[src/rtl/wrap_counter.sv]
// Up/down counter with a programmable terminal value: wraps to 0 counting up,
// reloads the terminal value counting down. Sequencing building block for the IO module.
module wrap_counter #(
  parameter int unsigned WIDTH     = 2,
  parameter int unsigned MAX_WIDTH = 2
) (
  output logic [WIDTH-1:0]     Count,
  input  logic                 Enable,
  input  logic                 CLK,
  input  logic                 RST,
  input  logic [MAX_WIDTH-1:0] Max_Value,
  input  logic                 Up
);

  logic [WIDTH-1:0] m;
  logic [WIDTH-1:0] count_d, count_q;

  // Terminal value resized to the count width: truncate when wider, zero-extend when narrower.
  generate
    if (MAX_WIDTH > WIDTH) begin : g_trunc
      logic unused_max_hi;
      assign unused_max_hi = |Max_Value[MAX_WIDTH-1:WIDTH];
      assign m = Max_Value[WIDTH-1:0];
    end else if (MAX_WIDTH == WIDTH) begin : g_same
      assign m = Max_Value;
    end else begin : g_ext
      assign m = {{(WIDTH - MAX_WIDTH){1'b0}}, Max_Value};
    end
  endgenerate

  // Up: '>=' also recovers when M drops below the count. Down: '>' clamps to M.
  always_comb begin
    count_d = count_q;
    if (Enable) begin
      if (Up) begin
        count_d = (count_q >= m) ? '0 : count_q + WIDTH'(1);
      end else if ((count_q == '0) || (count_q > m)) begin
        count_d = m;
      end else begin
        count_d = count_q - WIDTH'(1);
      end
    end
  end

  always_ff @(posedge CLK or negedge RST) begin
    if (!RST) begin
      count_q <= '0;
    end else begin
      count_q <= count_d;
    end
  end

  assign Count = count_q;

endmodule

[config.mk]
export PLATFORM = ihp-sg13g2
export DESIGN_NAME = wrap_counter
export DESIGN_NICKNAME = d
export VERILOG_FILES = /design/src/rtl/wrap_counter.sv
export SDC_FILE = /design/constraint.sdc
export NUM_CORES = 1
export LEC_CHECK = 0
export BUFFER_PORTS_ARGS = -buffer_cell sg13g2_buf_2
export CORE_AREA = 17 17 80 83
export CTS_BUF_LIST = sg13g2_buf_8 sg13g2_buf_16
export DETAILED_ROUTE_END_ITERATION = 6
export DIE_AREA = 0 0 97 100
export GPL_TIMING_DRIVEN = 0
export PLACE_DENSITY = 0.3
export SLEW_MARGIN = 10
export SYNTH_ARGS = -nofsm -noshare
export SYNTH_HDL_FRONTEND = slang
export SYNTH_SLANG_ARGS = --single-unit
[constraint.sdc]
create_clock -name CLK -period 1.7 [get_ports CLK]
set_input_delay 0.085 -clock CLK [delete_from_list [all_inputs] [get_ports CLK]]
set_output_delay 0.085 -clock CLK [all_outputs]
set_load 0.01 [all_outputs]
## Word-level counts from Yosys, hierarchy flattened

Cells that the tools add are included.

- Logic and storage cells: 10
- Memories: 0
- Bits in latches: 0
- Flip-flop bits (word level): 2
- Memory bits (writable): 0
- Output and inout bits: 2
- Memory bits (read-only): 0
- Bits of input ports: 6

- Reductions and logical operators: 2
- Shift-type cells: 0
- $mul: 0
- $add $sub $neg: 2
- Divide/modulo/power cells: 0
- Bitwise logic cells: 0
- Eq/ne operators: 0
- Order comparisons: 2
- Mux-type cells: 3

Operators by type and width:

| cell | count |
|---|---|
| 2-to-1 mux 2 bit | 3 |
| adder 2 x 1 -> 2 bit (second input constant) | 1 |
| greater-or-equal comparator 2 bit | 1 |
| greater-than comparator 2 bit | 1 |
| zero test 2 bit | 1 |
| subtractor 2 x 1 -> 2 bit (second input constant) | 1 |
| logical OR 1 bit | 1 |

## Longest topological paths before layout

Gate-level depths: netlist of run 1.

- Depth after elaboration: 4
- Gate-level depth with buffers: 4

## Worst setup path after synthesis of run 1

No wires, ideal clock.

- Kind: register to register
- From: reg count_q[0], in the netlist Count[0]
- To: reg count_q[0], in the netlist Count[0]
- Path buffers: 0
- Stages on the path, launching flop included: 5
- Arrival: 515 ps
- Slack: 1,062 ps
- Path through: dfrbpq_1 > inv_1 > mux2_1 > a22oi_1 > a21oi_1

- Longest elaborated chain between the ends: 4
- Elaborated cells between the ends (all ways): 9
- Those cells by class: add/sub (2); order compare (2); mux (3); reduce/logical (2)

RTL lines:

| what | line | source |
|---|---|---|
| start: declaration | 16 | `logic [WIDTH-1:0] count_d, count_q;` |
| start signal: assignment | 49 | `count_q <= count_d;` |
| greater-than comparator 2 bit or zero test 2 bit (tied branches) | 37 | `end else if ((count_q == '0) \|\| (count_q > m)) begin` |
| logical OR 1 bit | 37 |  |
| 2-to-1 mux 2 bit | 37 |  |
| 2-to-1 mux 2 bit (*) | 35 | `if (Up) begin` |

Mark *: on every way between the ends. The rest lies on a longest branch, timed or not.
A chain may end at the register's enable or synchronous reset.

## Worst setup path after layout of run 1

Same ends and word-level chain as after synthesis.

==> metrics.md, run 1 <==
| Metric | Value |
|---|---|
| Outcome | finished, final reports clean |
| DRT iter0 DRCs | 4 |
| Worst-Margin Slew | 114 ps |
| MaxCap Viol Count | 0 |
| Required @ worst endpoint | 1690 ps |
| FP Rows | 16 |
| Min Tclk post-route | 684 ps |
| CTS tree | built |
| Initial antenna violation count | 0 |
| Layout fillers | 289 |
| Die area | 0.00970 mm2 |
| Vias/cell | 4.80 |
| Post-CTS setup buffers | 0 |
| Final Max Tran Viols | 0 |
| Area Overhead vs Synth | 50.0% |
| Nets | 38 |
| DR vias | 144 |
| Grt total ovfl | 0 |
| CP Launch Type | register |
| Clock skew | 0.287 ps |
| Fin. Hold Viols | 0 |
| IO buf count | 7 |
| TritonCTS buffer count | 3 |
| Post-synthesis register bit count | 2 |
| Cell variety after synth | 13 |
| Layout cell share with drive strength beyond 1 | 36.7% |
| F_max | 1460 MHz |
| Placed insts | 27 |
| # Taps | 0 |
| Sequential fraction of the synthesis area | 36.5% |
| Global-route wire length before repair | 1.15 mm |
| Setup TNS Final | 0 ps |
| Max-fanout violation count | 0 |
| Wire per inst | 23.7 um |
| Post_cts resized | 0 |
| Syn avg cell area | 13.4 um2 |
| Drt total wl | 712 um |
| Vias in the first global route | 187 |
| Root buffer cell | buf_8 |
| Lkg Pwr | 212 nW |
| Unrepaired setup endpoints after global routing | false |
| Post-DRT Antenna Nets | 0 |
| YS warnings | 1 |
| DR DRC count | 0 |
| Pre-Repair DR Iteration Count | 2 |
| Synth Instances | 20 |
| Worst-path clk slew | 20 ps |
| Kind of critical path | register to register |
| # hold bufs at CTS | 0 |
| Post-Synthesis Cell Area | 269 um2 |
| Final core occ | 10.7% |
| Post-route insts no fill | 30 |
| Crit-path slowest cell | dfrbpq_1 |
| # IOs | 8 |
| Final setup vio count | 0 |
| CTS max path bufs | 2 |
| Mapped Nets | 26 |
| DPL Wire Length | 577 um |
| Slew headroom | 95.4% |
| Num Clock Sinks | 2 |
| Starting Density | 7.12% |
| Hold Crit Class | input pin to register |
| Worst skew pair latency | 110 ps |
| Die Wd | 97 um |
| Core ar. | 0.00377 mm2 |
| Largest register FFs | 2 |
| Largest net degree at the start of global routing | 7 |
| Max FO, Critical Path | 5 |
| Max IR drop VDD | 2.14 mV |
| CP Capture Type | register |
| GP Congestion | 0.440 |
| Worst path max stage delay | 220 ps |
| Cells along the critical path | inv_1, mux2_1, a22oi_1, a21oi_1 |
| CTS HTree Levels | 1 |
| GRT Total Usage | 1.26% |
| Power Dens Cells | 698 mW/mm2 |
| Hold slack | 125 ps |
| Die Y | 100 um |
| Final period utilization | 40.2% |
| WP data arrival | 680 ps |
| Antenna cell count | 0 |
## stage by stage
step	cell area, um2	power, mW	worst slack, ps
final	403	0.281	1020
after global routing	403	0.297	918
after CTS	403	0.286	1010
after detailed placement	332	0.128	1010
after global placement	332	0.128	1020
after floorplan	269	0.107	1060
## logic make-up (layout without fill, tap and decap cells)
group / count (synthesis) / count (layout) / share of synthesized area, %
buf+inv: 2 / 12 / 4.05
compound gates: 5 / 5 / 19.6
mux: 1 / 1 / 6.76
simple gates: 10 / 10 / 33.1
flops: 2 / 2 / 36.5
## path summary, 6_finish.rpt
path,to,slack (ps),from,cells past startpoint
hold reg to reg,Count[0],340,Count[0],2
setup reg to reg,Count[0],1020,Count[0],4
min in group asynchronous,Count[0],140,RST,1
max in group asynchronous,Count[1],1540,RST,1
setup / recovery,Count[0],1020,Count[0],4
hold / removal,Count[0],130,Enable,2
## critical path, delay by kind of cell (launching register included)
family | cells | cell delay (ps)
AO/OA/AOI/OAI | 2 | 160
buffers and inverters | 1 | 60
flip-flops | 1 | 220
multiplexers | 1 | 120
## cell type report
class | instances | area, um2 | area share (%)
Multi-Input combinational cell | 16 | 160 | 39.6
Sequential cell | 2 | 98.0 | 24.3
Clock buffer | 3 | 70.8 | 17.6
Timing Repair Buffer | 7 | 63.5 | 15.8
Inverter | 2 | 10.9 | 2.70
## cells in the mapped netlist, drive strengths merged
master	count	area, um2
a21oi	2	23.6
a22oi	1	10.8
dfrbpq	2	98.0
inv	2	10.9
mux2	1	18.1
nand2	1	7.26
nand2b	3	27.2
nand3	2	18.1
nand4	1	10.9
nor2	1	7.26
nor2b	2	18.1
o21ai	2	18.1
## power by group
part | total, mW | internal, mW | switching [mW]
combinational | 0.0401 | 0.0219 | 0.0182
sequential | 0.0862 | 0.0771 | 0.00911
clock | 0.155 | 0.129 | 0.0261
total | 0.281 | 0.228 | 0.0534
## cell usage in the layout (no fill, tap or decap)
cell type	count
nor2b_1	2
nand3_1	2
nand2_1	1
buf_2	7
a22oi_1	1
nor2_1	1
buf_8	3
mux2_1	1
a21oi_1	1
a21oi_2	1
nand4_1	1
dfrbpq_1	2
inv_1	2
nand2b_1	3
o21ai_1	2
## routing by layer
layer	GRT usage [%]	wire length (um)	vias to the layer above
Metal5	0	0	-
Metal1	-	-	91
Metal2	3.62	457	53
Metal3	1.71	254	0
Metal4	0	0	0
Power figures use the tool's default switching activity.
==> inputs of run 2 (changes only) <==
--- a/config.mk
+++ b/config.mk
@@ -5,6 +5,7 @@
 export SDC_FILE = /design/constraint.sdc
 export NUM_CORES = 1
 export LEC_CHECK = 0
+export ABC_AREA = 1
 export BUFFER_PORTS_ARGS = -buffer_cell sg13g2_buf_2
 export CORE_AREA = 17 17 80 83
 export CTS_BUF_LIST = sg13g2_buf_8 sg13g2_buf_16
==> constraint.sdc (replaced) <==
create_clock -name CLK -period 0.8 [get_ports CLK]
set_input_delay 0.04 -clock CLK [delete_from_list [all_inputs] [get_ports CLK]]
set_output_delay 0.04 -clock CLK [all_outputs]
set_load 0.01 [all_outputs]
==> metrics.md, run 2 <==
| Metric | Value |
|---|---|
| Outcome | finished, final reports clean |
| Num Clock Sinks | 2 (unchanged) |
| Clock skew | 0.162 ps (-0.124 ps) |
| Vias in the first global route | 213 (+14%) |
| DRT iter0 DRCs | 13 (+9) |
| Synth area leader | dfrbpq_1 |
| Post-DRT Antenna Nets | 0 (unchanged) |
| GRT Total Usage | 1.31% (+0.056 points) |
| Die area | 0.00970 mm2 (unchanged) |
| GRT busiest layer | Metal3 |
| Initial antenna violation count | 0 (unchanged) |
| # hold bufs at CTS | 0 (unchanged) |
| Starting Density | 8.99% (+1.9 points) |
| Cell variety after synth | 11 (-2) |
| Setup TNS Final | 0 ps (unchanged) |
| Root buffer cell | buf_8 |
| GP Congestion | 0.440 (+0.11%) |
| Fin. Hold Viols | 0 (unchanged) |
| CP Capture Type | register |
| Max IR drop VDD | 5.47 mV (+160%) |
| Synth top area share | 28.9% (-7.6 points) |
| Pre-Repair DR Iteration Count | 2 (unchanged) |
| Post_cts resized | 0 (unchanged) |
| Global-route wire length before repair | 1.21 mm (+4.9%) |
| Area Overhead vs Synth | 40.1% |
| Post-synthesis register bit count | 2 (unchanged) |
| Antenna cell count | 0 (unchanged) |
| Final setup vio count | 0 (unchanged) |
| Syn avg cell area | 10.9 um2 (-18%) |
| Worst skew pair latency | 110 ps (about the same) |
| Most frequent cells in the layout | nand2_1, buf_2, nand2_2, nor2_1 |
| Lkg Pwr | 206 nW (-2.8%) |
| GR Util Metal2 | 2.56% (-1.1 points) |
| # IOs | 8 (unchanged) |
| Hold Crit Class | input pin to async pin |
| Slew headroom | 94.4% (-1.0 points) |
| MaxCap Viol Count | 0 (unchanged) |
| Post-CTS setup buffers | 0 (unchanged) |
| Metal4 Use GR | 0% (unchanged) |
| Core ar. | 0.00377 mm2 (unchanged) |
| Critical Path Start | Count[0] |
| Top-count cell post-synth | nand2_1 |
| DR DRC count | 0 (unchanged) |
| CTS HTree Levels | 1 (unchanged) |
| Worst-Margin Slew | 140 ps (+25.4 ps) |
| Wire per inst | 17.5 um (-26%) |
| Nets | 49 (+29%) |
| Unrepaired setup endpoints after global routing | false |
| R2R Path Start | Count[0] |
| Largest net degree at the start of global routing | 7 (unchanged) |
| Final Max Tran Viols | 0 (unchanged) |
| TritonCTS buffer count | 3 (unchanged) |
| Drt total wl | 719 um (+0.98%) |
| Metal2 WL | 353 um (-23%) |
| Metal3 usage | 2.66% (+0.95 points) |
| F_max | 1440 MHz (-1.7%) |
| Dominant synthesized flop cell | dfrbpq_1 |
| Mapped Nets | 37 (+42%) |
| WP data arrival | 690 ps (about the same) |
| Metal4 WL | 0 um (unchanged) |
| # Taps | 0 (unchanged) |
| Required @ worst endpoint | 800 ps (-890 ps) |
| Max-fanout violation count | 0 (unchanged) |
| DR WL Metal3 | 365 um (+44%) |
| Max FO, Critical Path | 6 (+1) |
| Die Wd | 97 um (unchanged) |
| DPL Wire Length | 600 um (+4.0%) |
| Min Tclk post-route | 695 ps (+11.5 ps) |
| Kind of critical path | register to register |
| Final period utilization | 86.9% (+47 points) |
| Sequential fraction of the synthesis area | 28.9% (-7.6 points) |
| Post-Synthesis Cell Area | 339 um2 (+26%) |
| DR vias | 200 (+39%) |
| Commonest non-fill, non-tap cell in the layout | nand2_1 |
| IO buf count | 7 (unchanged) |
| Vias/cell | 4.88 (+1.6%) |
| Synth area leaders | dfrbpq_1, nand2_1, nand2_2 |
| Worst-path clk slew | 20 ps (about the same) |
| CP Launch Type | register |
| FP Rows | 16 (unchanged) |
| YS warnings | 1 (unchanged) |
| Synth Instances | 31 (+55%) |
| CTS max path bufs | 2 (unchanged) |
| Die Y | 100 um (unchanged) |
| Layout cell share with drive strength beyond 1 | 46.3% (+9.7 points) |
| Top post-synthesis cells by count | nand2_1, nand2_2, nor2_1, inv_1 |
| Pwr Total | 604 uW (+110%) |
| CTS tree | built |
| Largest register FFs | 2 (unchanged) |
| Grt total ovfl | 0 (unchanged) |
| Power Dens Cells | 1270 mW/mm2 (+82%) |
run 2: cell count changes after synthesis, sizes merged, moves of 2 or more:
| cell | before | now |
|---|---|---|
| inv | 2 | 6 |
| nor2 | 1 | 5 |
| nand2 | 1 | 13 |
| nand2b | 3 | 1 |
| nor2b | 2 | 0 |
| o21ai | 2 | 0 |
| a21oi | 2 | 0 |
run 2: final cells by class:
class,count,area (um2)
multi-input cells,23,200
inverters,6,41.7
repair buffers,7,63.5
flip-flops and latches,2,99.8
fillers,293,3300
clock buffers,3,70.8
run 2: logic make-up (layout without fill, tap and decap cells):
group / Yosys count / in the layout / synth area share (%)
flip-flops: 2 / 2 / 28.9
AND/OR/NAND/NOR: 22 / 22 / 54.5
XOR/XNOR: 1 / 1 / 4.28
buffers and inverters: 6 / 16 / 12.3
run 2: power breakdown:
part           total [mW]  internal, mW  switching (mW)
Combinational      0.0951        0.0459          0.0493
Clock               0.328         0.273          0.0546
Sequential          0.181         0.160          0.0213
run 2: per-stage QoR:
step / hold WS (ps) / setup slack (ps) / utilization, % / cells / instance area, um2
after floorplan: 137 / 134 / - / 31 / 339
after global routing: 98.9 / 5.22 / 12.6 / 41 / 475
after CTS: 97.7 / 73.5 / 12.5 / 41 / 474
after global placement: 217 / 72.9 / 10.7 / 38 / 403
after detailed placement: 217 / 79.2 / 10.7 / 38 / 403
final: 99.7 / 105 / 12.6 / 41 / 475
run 2: final timing paths:
path | cells past startpoint | endpoint | slack (ps)
min in group CLK | 3 | Count[0] | 110
worst max register to register | 4 | Count[1] | 100
worst min register to register | 2 | Count[1] | 350
worst max-delay path | 4 | Count[1] | 100
max in group asynchronous | 1 | Count[0] | 680
worst min-delay path | 1 | Count[1] | 100
run 2: routing by layer:
layer / up-vias / part of all wire, %
Metal5: - / 0
Metal4: 0 / 0
Metal3: 0 / 51
Metal2: 88 / 49
Metal1: 112 / -
run 2: critical path, stage by stage (launching register included):
cell      delay, ps
dfrbpq_1        230
xnor2_1         130
nor3_1          120
nor2_1           50
nor2_1           40
==> inputs of run 3 (changes only) <==
--- a/config.mk
+++ b/config.mk
@@ -8,7 +8,7 @@
 export ABC_AREA = 1
 export BUFFER_PORTS_ARGS = -buffer_cell sg13g2_buf_2
 export CORE_AREA = 17 17 80 83
-export CTS_BUF_LIST = sg13g2_buf_8 sg13g2_buf_16
+export CTS_BUF_LIST = sg13g2_buf_4 sg13g2_buf_8
 export DETAILED_ROUTE_END_ITERATION = 6
 export DIE_AREA = 0 0 97 100
 export GPL_TIMING_DRIVEN = 0
==> metrics.md, run 3 (synthesized netlist as in run 2, its figures left out) <==
| Metric | Value |
|---|---|
| Pre-Repair DR Iteration Count | 2 (unchanged) |
| Layout cell share with drive strength beyond 1 | 46.3% (unchanged) |
| Largest register FFs | 2 (unchanged) |
| GRT Total Usage | 1.30% (-0.011 points) |
| Hold slack | 64.1 ps (-35.7 ps) |
| Nets | 49 (unchanged) |
| CP Launch Type | register |
| Worst skew pair latency | 150 ps (+40 ps) |
| Lkg Pwr | 206 nW (about the same) |
| Post-CTS setup buffers | 0 (unchanged) |
| Slew headroom | 94.4% (about the same) |
| Global-route wire length before repair | 1.20 mm (-1.2%) |
| Final setup vio count | 0 (unchanged) |
| Crit-path slowest cell | dfrbpq_1 |
| Core ar. | 0.00377 mm2 (unchanged) |
| Required @ worst endpoint | 830 ps (+30 ps) |
| DR WL Metal3 | 368 um (+0.82%) |
| IO buf count | 7 (unchanged) |
| Worst path max stage delay | 230 ps (about the same) |
| Vias in the first global route | 214 (+0.47%) |
| Grt total ovfl | 0 (unchanged) |
| Setup ws final | 102 ps (-2.45 ps) |
| GP Congestion | 0.440 (unchanged) |
| Num Clock Sinks | 2 (unchanged) |
| Max IR drop VDD | 6.85 mV (+25%) |
| Die Y | 100 um (unchanged) |
| Max-fanout violation count | 0 (unchanged) |
| Root buffer cell | buf_4 |
| Setup TNS Final | 0 ps (unchanged) |
| Post-DRT Antenna Nets | 0 (unchanged) |
| # hold bufs at CTS | 0 (unchanged) |
| Hold Crit Class | input pin to async pin |
| Wire per inst | 17.6 um (+0.14%) |
| CTS HTree Levels | 1 (unchanged) |
| Drt total wl | 720 um (+0.14%) |
| Worst-path clk slew | 20 ps (about the same) |
| Reg2Reg Depth | 4 (unchanged) |
| # IOs | 8 (unchanged) |
| Initial antenna violation count | 0 (unchanged) |
| Antenna cell count | 0 (unchanged) |
| Commonest non-fill, non-tap cell in the layout | nand2_1 |
| WP data arrival | 730 ps (+40 ps) |
| Min Tclk post-route | 698 ps (+2.45 ps) |
| # Taps | 0 (unchanged) |
| Die Wd | 97 um (unchanged) |
| DR vias | 202 (+1.0%) |
| Power Dens Cells | 1000 mW/mm2 (-21%) |
| Kind of critical path | register to register |
| Final core occ | 11.9% (-0.72 points) |
| Worst-Margin Slew | 140 ps (+0.00453 ps) |
| Clock skew | 0.0508 ps (-0.112 ps) |
| Die area | 0.00970 mm2 (unchanged) |
| TritonCTS buffer count | 3 (unchanged) |
| Top delay family on crit path | flip-flops |
| Unrepaired setup endpoints after global routing | false |
| Worst R2R End | Count[1] |
| Outcome | finished, final reports clean |
| FP Rows | 16 (unchanged) |
| Post_cts resized | 0 (unchanged) |
| CTS max path bufs | 2 (unchanged) |
| DPL Wire Length | 600 um (unchanged) |
| Final Max Tran Viols | 0 (unchanged) |
| R2R Path Start | Count[0] |
| Setup slack at placement | 79.2 ps (unchanged) |
| CTS tree | built |
| Area Overhead vs Synth | 32.1% |
| Final period utilization | 87.2% (+0.31 points) |
| Most frequent cells in the layout | nand2_1, buf_2, nand2_2, nor2_1 |
| Max FO, Critical Path | 6 (unchanged) |
| Metal2 WL | 352 um (-0.28%) |
| Cells along the critical path | xnor2_1, nor3_1, nor2_1, nor2_1 |
| Vias/cell | 4.93 (+1.0%) |
| CP Buf/Inv Count | 0 (unchanged) |
| MaxCap Viol Count | 0 (unchanged) |
| Flop2flop setup slack | 100 ps (about the same) |
| F_max | 1430 MHz (-0.35%) |
| DR DRC count | 0 (unchanged) |
| Largest net degree at the start of global routing | 7 (unchanged) |
| Metal4 WL | 0 um (unchanged) |
| Most frequent CP cell | nor2_1 |
| Starting Density | 8.99% (unchanged) |
| DRT iter0 DRCs | 12 (-1) |
| CP Capture Type | register |
| Pwr Total | 450 uW (-26%) |
| Fin. Hold Viols | 0 (unchanged) |
-- run 3: cell types whose count changed in the layout (fill, tap and decap cells not counted) --
cell   previous run  this run
buf_8             3         0
buf_4             0         3
-- run 3: worst max-delay path by stage --
stage | to | from | cells after the start | slack [ps]
final | Count[1] | Count[0] | 4 | 100
after global routing | Count[1] | Count[0] | 5 | 4
after CTS | Count[1] | Count[1] | 4 | 70
after detailed placement | Count[1] | Count[1] | 4 | 80
after global placement | Count[0] | Count[1] | 6 | 70
after floorplan | Count[0] | Count[1] | 6 | 130
-- run 3: report_power, final --
part	internal [mW]	switching (mW)
clock	0.136	0.0380
sequential	0.160	0.0214
combinational	0.0459	0.0492
total	0.341	0.108
-- run 3: cell type report --
type                       count  area, um2
clock buffer                   3       43.5
fill                         296       3330
inverter                       6       41.7
multi-input combinational     23        200
sequential                     2       99.8
timing repair buffer           7       63.5
-- run 3: per-layer routing --
metal | track usage (%) | part of all wire (%)
Metal2 | 2.50 | 49
Metal3 | 2.66 | 51
Metal4 | 0 | 0
Metal5 | 0 | 0
-- run 3: through the flow --
| stage | cells | instance area (um2) |
|---|---|---|
| 2_1_floorplan | 31 | 339 |
| 3_3_place_gp | 38 | 403 |
| 3_5_place_dp | 38 | 403 |
| 4_1_cts | 41 | 446 |
| 5_1_grt | 41 | 448 |
| 6_report | 41 | 448 |
